[config.mk]
export PLATFORM = asap7
export DESIGN_NAME = scurve_sweep_control_flat
export DESIGN_NICKNAME = d
export VERILOG_FILES = /design/src/rtl/scurve_sweep_control_if.sv /design/src/rtl/scurve_sweep_control.sv /design/src/flat_wrapper.sv
export SDC_FILE = /design/constraint.sdc
export NUM_CORES = 1
export LEC_CHECK = 0
export BUFFER_PORTS_ARGS = -buffer_cell BUFx3_ASAP7_75t_R
export CAP_MARGIN = 5
export CORE_ASPECT_RATIO = 0.5
export CORE_MARGIN = 2
export CORE_UTILIZATION = 37
export CORNER = WC
export CTS_CLUSTER_SIZE = 8
export DETAILED_ROUTE_END_ITERATION = 8
export HOLD_SLACK_MARGIN = 5.0
export PLACE_DENSITY = 0.57
export RECOVER_POWER = 50
export SLEW_MARGIN = 20
export SYNTH_ARGS = -nofsm -noshare
export SYNTH_HDL_FRONTEND = slang
export SYNTH_SLANG_ARGS = --single-unit
[constraint.sdc]
# times in ps, capacitances in fF
create_clock -name Clk -period 2290 [get_ports Clk]
set_input_delay 687 -clock Clk [delete_from_list [all_inputs] [get_ports Clk]]
set_output_delay 687 -clock Clk [all_outputs]
set_load 10 [all_outputs]
[src/rtl/scurve_sweep_control_if.sv]
// scurve_sweep_control_if: control, config and FIFO signals of the S-curve sweep sequencer
interface scurve_sweep_control_if #(
    parameter int DAC_WIDTH = 10,
    parameter int CNT_WIDTH = 16
);
    logic                 SweepStart;
    logic                 SweepStop;
    logic [DAC_WIDTH-1:0] StartDAC;
    logic [DAC_WIDTH-1:0] EndDAC;
    logic [DAC_WIDTH-1:0] DACStep;
    logic                 AllChannelMode;
    logic [5:0]           StartChannel;
    logic [5:0]           EndChannel;
    logic [CNT_WIDTH-1:0] MaxCountNumber;
    logic                 CountClkEn;
    logic                 TriggerIn;
    logic                 MicrorocConfigDone;
    logic                 FifoFull;
    logic [DAC_WIDTH-1:0] OutDAC;
    logic [5:0]           OutChannel;
    logic                 ChannelMaskAll;
    logic                 LoadSCParameter;
    logic                 CountEnable;
    logic [CNT_WIDTH-1:0] ScurveData;
    logic                 ScurveData_en;
    logic                 OneDACDone;
    logic                 SweepDone;
    logic                 Busy;

    modport master (
        output SweepStart, SweepStop, StartDAC, EndDAC, DACStep, AllChannelMode,
               StartChannel, EndChannel, MaxCountNumber, CountClkEn, TriggerIn,
               MicrorocConfigDone, FifoFull,
        input  OutDAC, OutChannel, ChannelMaskAll, LoadSCParameter, CountEnable,
               ScurveData, ScurveData_en, OneDACDone, SweepDone, Busy
    );

    modport slave (
        input  SweepStart, SweepStop, StartDAC, EndDAC, DACStep, AllChannelMode,
               StartChannel, EndChannel, MaxCountNumber, CountClkEn, TriggerIn,
               MicrorocConfigDone, FifoFull,
        output OutDAC, OutChannel, ChannelMaskAll, LoadSCParameter, CountEnable,
               ScurveData, ScurveData_en, OneDACDone, SweepDone, Busy
    );
endinterface

[src/rtl/scurve_sweep_control.sv]
// scurve_sweep_control: channel x DAC threshold scan, counts triggers per point and streams framed records to the readout FIFO
module scurve_sweep_control #(
    parameter int          DAC_WIDTH    = 10,
    parameter int          CNT_WIDTH    = 16,
    parameter logic [15:0] HEADER_WORD  = 16'h5343,
    parameter logic [15:0] TRAILER_WORD = 16'h5345
) (
    input logic                   Clk,
    input logic                   reset_n,
    scurve_sweep_control_if.slave bus
);
    typedef enum logic [3:0] {
        IDLE, HEADER, LOAD_SC, WAIT_CFG, COUNT, WR_POINT, WR_TRIG, WR_CLK, NEXT, TRAILER
    } state_t;

    state_t               r_state;
    logic [DAC_WIDTH-1:0] r_start_dac, r_end_dac, r_step, r_out_dac;
    logic [5:0]           r_end_ch, r_out_ch;
    logic [CNT_WIDTH-1:0] r_max, r_clk_cnt, r_trig, r_data;
    logic                 r_all, r_load_sc, r_count_en, r_data_en, r_one_done, r_done, r_busy;
    logic [DAC_WIDTH:0]   w_sum;
    logic                 w_last_dac, w_wr_state;
    logic [CNT_WIDTH-1:0] w_word;

    // 11-bit sum so a step past the top code ends the channel instead of wrapping
    assign w_sum      = {1'b0, r_out_dac} + {1'b0, r_step};
    assign w_last_dac = (r_out_dac >= r_end_dac) || (w_sum > {1'b0, r_end_dac});
    assign w_wr_state = (r_state == HEADER) || (r_state == WR_POINT) || (r_state == WR_TRIG) ||
                        (r_state == WR_CLK) || (r_state == TRAILER);
    assign w_word     = (r_state == HEADER)   ? CNT_WIDTH'(HEADER_WORD) :
                        (r_state == WR_POINT) ? CNT_WIDTH'({r_out_ch, r_out_dac}) :
                        (r_state == WR_TRIG)  ? r_trig :
                        (r_state == WR_CLK)   ? r_clk_cnt : CNT_WIDTH'(TRAILER_WORD);

    always_ff @(posedge Clk or negedge reset_n) begin
        if (!reset_n) begin
            r_state     <= IDLE;
            r_start_dac <= '0;
            r_end_dac   <= '0;
            r_step      <= '0;
            r_out_dac   <= '0;
            r_end_ch    <= '0;
            r_out_ch    <= '0;
            r_max       <= '0;
            r_clk_cnt   <= '0;
            r_trig      <= '0;
            r_data      <= '0;
            r_all       <= 1'b0;
            r_load_sc   <= 1'b0;
            r_count_en  <= 1'b0;
            r_data_en   <= 1'b0;
            r_one_done  <= 1'b0;
            r_done      <= 1'b0;
            r_busy      <= 1'b0;
        end else if (r_state != IDLE && bus.SweepStop) begin
            r_state    <= IDLE;
            r_out_dac  <= '0;
            r_out_ch   <= '0;
            r_data     <= '0;
            r_all      <= 1'b0;
            r_load_sc  <= 1'b0;
            r_count_en <= 1'b0;
            r_data_en  <= 1'b0;
            r_one_done <= 1'b0;
            r_done     <= 1'b0;
            r_busy     <= 1'b0;
        end else begin
            r_load_sc  <= 1'b0;
            r_data_en  <= 1'b0;
            r_one_done <= 1'b0;
            if (w_wr_state && !bus.FifoFull) begin
                r_data    <= w_word;
                r_data_en <= 1'b1;
            end
            case (r_state)
                IDLE: if (bus.SweepStart) begin
                    r_start_dac <= bus.StartDAC;
                    r_end_dac   <= bus.EndDAC;
                    r_step      <= (bus.DACStep == '0) ? DAC_WIDTH'(1) : bus.DACStep;
                    r_end_ch    <= bus.EndChannel;
                    r_max       <= bus.MaxCountNumber;
                    r_all       <= bus.AllChannelMode;
                    r_out_dac   <= bus.StartDAC;
                    r_out_ch    <= bus.StartChannel;
                    r_done      <= 1'b0;
                    r_busy      <= 1'b1;
                    r_state     <= HEADER;
                end
                HEADER: if (!bus.FifoFull) begin
                    r_load_sc <= 1'b1;
                    r_state   <= LOAD_SC;
                end
                LOAD_SC: r_state <= WAIT_CFG;
                WAIT_CFG: if (bus.MicrorocConfigDone) begin
                    r_clk_cnt  <= '0;
                    r_trig     <= '0;
                    r_count_en <= 1'b1;
                    r_state    <= COUNT;
                end
                COUNT: if (r_clk_cnt == r_max) begin
                    r_count_en <= 1'b0;
                    r_state    <= WR_POINT;
                end else begin
                    if (bus.CountClkEn) r_clk_cnt <= r_clk_cnt + CNT_WIDTH'(1);
                    if (bus.TriggerIn && r_trig != '1) r_trig <= r_trig + CNT_WIDTH'(1);
                    // the closing strobe ends the window in the same cycle it is counted
                    if (bus.CountClkEn && (r_clk_cnt + CNT_WIDTH'(1)) == r_max) begin
                        r_count_en <= 1'b0;
                        r_state    <= WR_POINT;
                    end
                end
                WR_POINT: if (!bus.FifoFull) r_state <= WR_TRIG;
                WR_TRIG:  if (!bus.FifoFull) r_state <= WR_CLK;
                WR_CLK: if (!bus.FifoFull) begin
                    r_one_done <= 1'b1;
                    r_state    <= NEXT;
                end
                NEXT: if (w_last_dac && (r_all || r_out_ch >= r_end_ch)) begin
                    r_state <= TRAILER;
                end else begin
                    r_out_ch  <= w_last_dac ? r_out_ch + 6'd1 : r_out_ch;
                    r_out_dac <= w_last_dac ? r_start_dac : w_sum[DAC_WIDTH-1:0];
                    r_load_sc <= 1'b1;
                    r_state   <= LOAD_SC;
                end
                TRAILER: if (!bus.FifoFull) begin
                    r_done  <= 1'b1;
                    r_busy  <= 1'b0;
                    r_state <= IDLE;
                end
                default: r_state <= IDLE;
            endcase
        end
    end

    assign bus.OutDAC          = r_out_dac;
    assign bus.OutChannel      = r_out_ch;
    assign bus.ChannelMaskAll  = r_all;
    assign bus.LoadSCParameter = r_load_sc;
    assign bus.CountEnable     = r_count_en;
    assign bus.ScurveData      = r_data;
    assign bus.ScurveData_en   = r_data_en;
    assign bus.OneDACDone      = r_one_done;
    assign bus.SweepDone       = r_done;
    assign bus.Busy            = r_busy;
endmodule

[src/flat_wrapper.sv]
// flat-port wrapper written by rule: the top's interface ports become plain ports
module scurve_sweep_control_flat 
#(
    parameter int          DAC_WIDTH    = 10,
    parameter int          CNT_WIDTH    = 16,
    parameter logic [15:0] HEADER_WORD  = 16'h5343,
    parameter logic [15:0] TRAILER_WORD = 16'h5345
)
  (Clk, reset_n, bus_SweepStart, bus_SweepStop, bus_StartDAC, bus_EndDAC, bus_DACStep, bus_AllChannelMode, bus_StartChannel, bus_EndChannel, bus_MaxCountNumber, bus_CountClkEn, bus_TriggerIn, bus_MicrorocConfigDone, bus_FifoFull, bus_OutDAC, bus_OutChannel, bus_ChannelMaskAll, bus_LoadSCParameter, bus_CountEnable, bus_ScurveData, bus_ScurveData_en, bus_OneDACDone, bus_SweepDone, bus_Busy);
  scurve_sweep_control_if #(.DAC_WIDTH(DAC_WIDTH), .CNT_WIDTH(CNT_WIDTH)) bus_i ();
  input logic Clk;
  input logic reset_n;
  input wire logic [$bits(bus_i.SweepStart)-1:0] bus_SweepStart;
  input wire logic [$bits(bus_i.SweepStop)-1:0] bus_SweepStop;
  input wire logic [$bits(bus_i.StartDAC)-1:0] bus_StartDAC;
  input wire logic [$bits(bus_i.EndDAC)-1:0] bus_EndDAC;
  input wire logic [$bits(bus_i.DACStep)-1:0] bus_DACStep;
  input wire logic [$bits(bus_i.AllChannelMode)-1:0] bus_AllChannelMode;
  input wire logic [$bits(bus_i.StartChannel)-1:0] bus_StartChannel;
  input wire logic [$bits(bus_i.EndChannel)-1:0] bus_EndChannel;
  input wire logic [$bits(bus_i.MaxCountNumber)-1:0] bus_MaxCountNumber;
  input wire logic [$bits(bus_i.CountClkEn)-1:0] bus_CountClkEn;
  input wire logic [$bits(bus_i.TriggerIn)-1:0] bus_TriggerIn;
  input wire logic [$bits(bus_i.MicrorocConfigDone)-1:0] bus_MicrorocConfigDone;
  input wire logic [$bits(bus_i.FifoFull)-1:0] bus_FifoFull;
  output wire logic [$bits(bus_i.OutDAC)-1:0] bus_OutDAC;
  output wire logic [$bits(bus_i.OutChannel)-1:0] bus_OutChannel;
  output wire logic [$bits(bus_i.ChannelMaskAll)-1:0] bus_ChannelMaskAll;
  output wire logic [$bits(bus_i.LoadSCParameter)-1:0] bus_LoadSCParameter;
  output wire logic [$bits(bus_i.CountEnable)-1:0] bus_CountEnable;
  output wire logic [$bits(bus_i.ScurveData)-1:0] bus_ScurveData;
  output wire logic [$bits(bus_i.ScurveData_en)-1:0] bus_ScurveData_en;
  output wire logic [$bits(bus_i.OneDACDone)-1:0] bus_OneDACDone;
  output wire logic [$bits(bus_i.SweepDone)-1:0] bus_SweepDone;
  output wire logic [$bits(bus_i.Busy)-1:0] bus_Busy;
  assign bus_i.SweepStart = bus_SweepStart;
  assign bus_i.SweepStop = bus_SweepStop;
  assign bus_i.StartDAC = bus_StartDAC;
  assign bus_i.EndDAC = bus_EndDAC;
  assign bus_i.DACStep = bus_DACStep;
  assign bus_i.AllChannelMode = bus_AllChannelMode;
  assign bus_i.StartChannel = bus_StartChannel;
  assign bus_i.EndChannel = bus_EndChannel;
  assign bus_i.MaxCountNumber = bus_MaxCountNumber;
  assign bus_i.CountClkEn = bus_CountClkEn;
  assign bus_i.TriggerIn = bus_TriggerIn;
  assign bus_i.MicrorocConfigDone = bus_MicrorocConfigDone;
  assign bus_i.FifoFull = bus_FifoFull;
  assign bus_OutDAC = bus_i.OutDAC;
  assign bus_OutChannel = bus_i.OutChannel;
  assign bus_ChannelMaskAll = bus_i.ChannelMaskAll;
  assign bus_LoadSCParameter = bus_i.LoadSCParameter;
  assign bus_CountEnable = bus_i.CountEnable;
  assign bus_ScurveData = bus_i.ScurveData;
  assign bus_ScurveData_en = bus_i.ScurveData_en;
  assign bus_OneDACDone = bus_i.OneDACDone;
  assign bus_SweepDone = bus_i.SweepDone;
  assign bus_Busy = bus_i.Busy;
  scurve_sweep_control #(.DAC_WIDTH(DAC_WIDTH), .CNT_WIDTH(CNT_WIDTH), .HEADER_WORD(HEADER_WORD), .TRAILER_WORD(TRAILER_WORD)) u_core (.Clk(Clk), .reset_n(reset_n), .bus(bus_i));
endmodule
# Word-level counts from Yosys, hierarchy flattened
# Cells that the tools add are included.
# word_totals
reg_bits	127
latchBits	0
ram_bits	0
mem_bits_ro	0
input_bits	67
output_inout_bits	39
elab_cells	143
mem_count	0
# op_classes
n_addsub	4
mul	0
div	0
magnitude_cmp	3
eq_ne	26
n_shift	0
muxes	60
bitwise	1
n_reduce_logical	31
# ops
operator	count
16-bit two-way mux	11
16-bit case mux with 2 select lines	2
10-bit two-way mux	5
4-bit two-way mux	11
4-bit case mux with 10 select lines	1
16-bit by 1-bit adder with 16-bit output, second input constant	2
16-bit == test	2
6-bit two-way mux	4
1-bit two-way mux	20
10-bit case mux with 2 select lines	1
4-bit by 3-bit == test with 1-bit output, second input constant	4
16-bit != test, second input constant	1
3-bit != test, second input constant	5
6-bit case mux with 2 select lines	1
3-bit AND reduction	4
10-bit by 10-bit adder with 11-bit output	1
11-bit by 10-bit > comparator with 1-bit output	1
10-bit greater-or-equal comparator	1
10-bit zero test	1
5-bit AND reduction	2
3-bit by 2-bit != test with 1-bit output, second input constant	3
3-bit nonzero test	3
4-bit by 2-bit == test with 1-bit output, second input constant	2
4-bit == test, second input constant	2
18 further kinds	35

# Logic depth before layout (Yosys ltp)
# logic_depth
depth_word	8
depth_mapped	15
depth_no_buf	12

# Worst setup path before layout
# Ideal clock, no wire load.
# synth_timing
kind	input -> register
from	input port bus_CountClkEn
to	register u_core.r_done (netlist: u_core.bus.SweepDone)
setup_ps	32.5
arrival_ps	1105.4
t_required_ps	2257.5
setup_slack_ps	1152.1
stages	9
path_cell_list	AND4x1 AND5x1 AND5x1 AND5x1 OAI21x1 OAI21x1 OA222x2 OA211x2 BUFx6f
# synth_rtl
element	line	text
from (decl)	flat_wrapper.sv:22	input wire logic [$bits(bus_i.CountClkEn)-1:0] bus_CountClkEn;
to (signal assigned)	scurve_sweep_control.sv:53	r_done <= 1'b0;
to (signal assigned)	scurve_sweep_control.sv:65	r_done <= 1'b0;
to (signal assigned)	scurve_sweep_control.sv:85	r_done <= 1'b0;
to (decl)	scurve_sweep_control.sv:20	logic r_all, r_load_sc, r_count_en, r_data_en, r_one_done, r_done, r_busy;

==> reports/results.ini <==
[worst_setup_path]
cpPeakStageDelay_ps = 141
cp.arrival_ps = 1350
setup.worst_path.class = primary input to async pin
crit_path_end = u_core.r_state[2]
rr_worst_depth = 14
slowest_stage = BUFx2
end_kind = async pin
critPathMaxFanout = 49
crit_top_cell = BUFx2
reg2reg_from = u_core.bus.OutDAC[1]
startpoint = reset_n
r2r-end = u_core.bus.OutDAC[0]
crit_path_cell_trace = BUFx2 > BUFx4 > BUFx2 > BUFx2 > BUFx2
critPathRequiredTime_ps = 2418
rrSetupSlack_ps = 1413
start_kind = primary input

[hold_path]
worstHoldPathType = flop to flop

[synthesis]
synth_ff_type = DFFASRHQNx1
synthSimpleGateAreaFrac_pct = 20.94
ys_async_sr_fraction_pct = 100.0
seq_area_frac_synth_pct = 37.75
synthAdderAreaFrac_pct = 0.5717
syn_inst = 938
synth_comb_area_leader = compound AO/OA/AOI/OAI gates
synth_compound_area_share_pct = 28.17
synth.ff_latch_count = 127
ys_warn_count = 1
synth-xor-area-share_pct = 5.408
avgSynthCellArea_um2 = 0.1359
syn_area_um2 = 127.5
synth.distinct_cells = 41

[drt]
first_pass_iters = 4
routed_wl_mm = 3.207
routedWlPerCell_um = 2.533
drc = 0
vias = 9651
postRouteAntennaNets = 0
drt_iter0_markers = 283
via_per_inst = 7.623

[clock_network]
cts_tree = done
cts.htree.levels = 4
cts_setup_buffers = 0
cts_resized = 0
clock_path_buffers = 2
cts_buffers = 17
cts.reportedPaths.clkPinSlew_ps = 18
clock_latency_ps = 116
hold_buffers = 0
cts_sinks = 127
root_buffer = BUFx8

[final_layout]
final_area_um2 = 149.0
areaGrowthSynthToFinish_pct = 16.82
final.fill_count = 1789
diodes = 0
finalNetCount = 1200
mostFrequentLayoutCells = DFFASRHQNx1 (127), TIEHIx1 (127), AO21x1 (105)
drive_above_1_share_pct = 31.79
fin_cells = 1266

[power_and_ir_drop]
vdd_drop_max_v = 0.0009744
p_leak_nw = 1492
powerDensity_nw_per_um2 = 2869

[sta]
relSlewSlack_pct = -15.17
finalSetupViolations = 0
slew_viol_final = 50
worstMarginPinSlew_ps = 368.5
tns_ps = 0
rsz0062_at_grt = false
fin_crit_sh_pct = 53.39
fmax_mhz = 818.0
hold_viol = 0
period_minus_slack_ps = 1223
finClkSkew_ps = 11.05

[global_route]
grt_util_all_layers_pct = 7.279
grt_pass1_wl_mm = 4.866
grt_overflow = 0
grt_pass1_vias = 8942
grt_start_max_net_pins = 80

[status]
failed_checks = max-slew violations
outcome = finished with violations

[place]
dp_hpwl_mm = 2.414
io_buffers = 105
place_inst = 1229
gp_congestion = 0.5638
place_area_um2 = 141.2

[die]
die_area_um2 = 518.2
initial_core_util_pct = 37.57
die_x_um = 30.25
ios = 106
rows = 48
coreArea_um2 = 339.4
fp.dieH_um = 17.13

[run]
drv_cap = 0

-- cell usage after synthesis, types with 3 or more instances --
cell	instances	area share, %
OA211x2	19	1.7
NOR3x1	6	0.75
OA22x2	17	1.9
DFFASRHQNx1	127	38
MAJx2	4	0.41
OA222x2	6	0.82
AOI22x1	4	0.46
OR4x1	11	0.88
BUFx2	69	3.9
OR3x1	31	2.1
AO21x1	105	7.2
OA21x2	43	3.4
AND4x1	9	0.72
AO32x1	5	0.46
NOR2x1	45	3.1
AO221x1	10	1.1
OR2x2	21	1.4
OA31x2	4	0.69
AO22x1	13	1.3
XOR2x2	24	3.0
OAI21x1	51	4.7
INVx1	86	2.9
AOI211x1	5	0.69
AND3x1	55	3.8
XNOR2x2	19	2.4
AOI21x1	12	1.1
OR2x4	3	0.27
OAI22x1	15	1.7
OR5x1	6	0.55
AND5x1	4	0.37
NAND2x1	52	3.6
AND2x2	45	3.1
-- per-layer routing --
layer	vias to the layer above	track usage, %	routed length (µm)
M1	3545	-	-
M2	5489	15.42	1198
M3	465	15.12	1636
M4	148	1.809	197
M5	2	3.029	173
M6	2	0	0
M7	-	0	0
-- flip-flops by register name (all words and copies together) (netlist names), 10 cells and up --
name	flops
u_core.bus.OutDAC	10
u_core.r_step	10
u_core.r_clk_cnt	16
u_core.bus.ScurveData	16
u_core.r_start_dac	10
u_core.r_max	16
u_core.r_end_dac	10
u_core.r_trig	16
-- final cells by class --
class / instances / area [µm²] / share of cell area [%]
Clock buffer: 26 / 6.926 / 4.649
Clock inverter: 6 / 0.4811 / 0.3230
Inverter: 86 / 3.762 / 2.525
Multi-Input combinational cell: 653 / 70.25 / 47.16
Sequential cell: 127 / 48.14 / 32.32
Tap cell: 121 / 3.528 / 2.369
Tie cell: 127 / 5.555 / 3.729
Timing Repair Buffer: 120 / 10.32 / 6.930
-- power by group --
part / leakage, nW / switching [W] / internal, W
registers: 274 / 0.0000305 / 0.0000759
logic: 1060 / 0.000131 / 0.000113
clock network: 156 / 0.0000244 / 0.0000508
total: 1490 / 0.000186 / 0.000240
-- cells by family (layout without fill, tap and decap cells) --
family	after synthesis	count (layout)
buf+inv	157	238
compound gates	314	314
other cells	1	127
xor+xnor	43	43
simple gates	291	291
fa+ha+maj	5	5
flops	127	127
-- worst max-delay path: cells and delay by family --
family / cells / cell delay, ps
buf+inv: 5 / 618
-- worst min path at each step --
stage	cells after the start	from	to	slack, ps
floorplan	1	u_core.bus.ScurveData[0]	u_core.bus.ScurveData[0]	79
global placement	1	u_core.bus.ScurveData[9]	u_core.bus.ScurveData[9]	82
detailed placement	1	u_core.bus.ScurveData[7]	u_core.bus.ScurveData[7]	83
CTS	1	u_core.bus.ScurveData[7]	u_core.bus.ScurveData[7]	83
global route	1	u_core.bus.ScurveData[3]	u_core.bus.ScurveData[3]	85
finish	1	u_core.bus.ScurveData[6]	u_core.bus.ScurveData[6]	82
-- per-stage QoR --
stage          util (%)  hold slack, ps  setup slack, ps  power [W]
6_report          43.89           82.20             1067  0.0004274
3_3_place_gp      41.61           82.08             1133  0.0003494
3_5_place_dp      41.61           82.65             1128  0.0003510
5_1_grt           43.89           85.27             1032  0.0004422
4_1_cts           43.79           82.57             1203  0.0004272
2_1_floorplan         -           79.08             1152  0.0003165
Note: power is estimated with default switching activity, not from simulation.
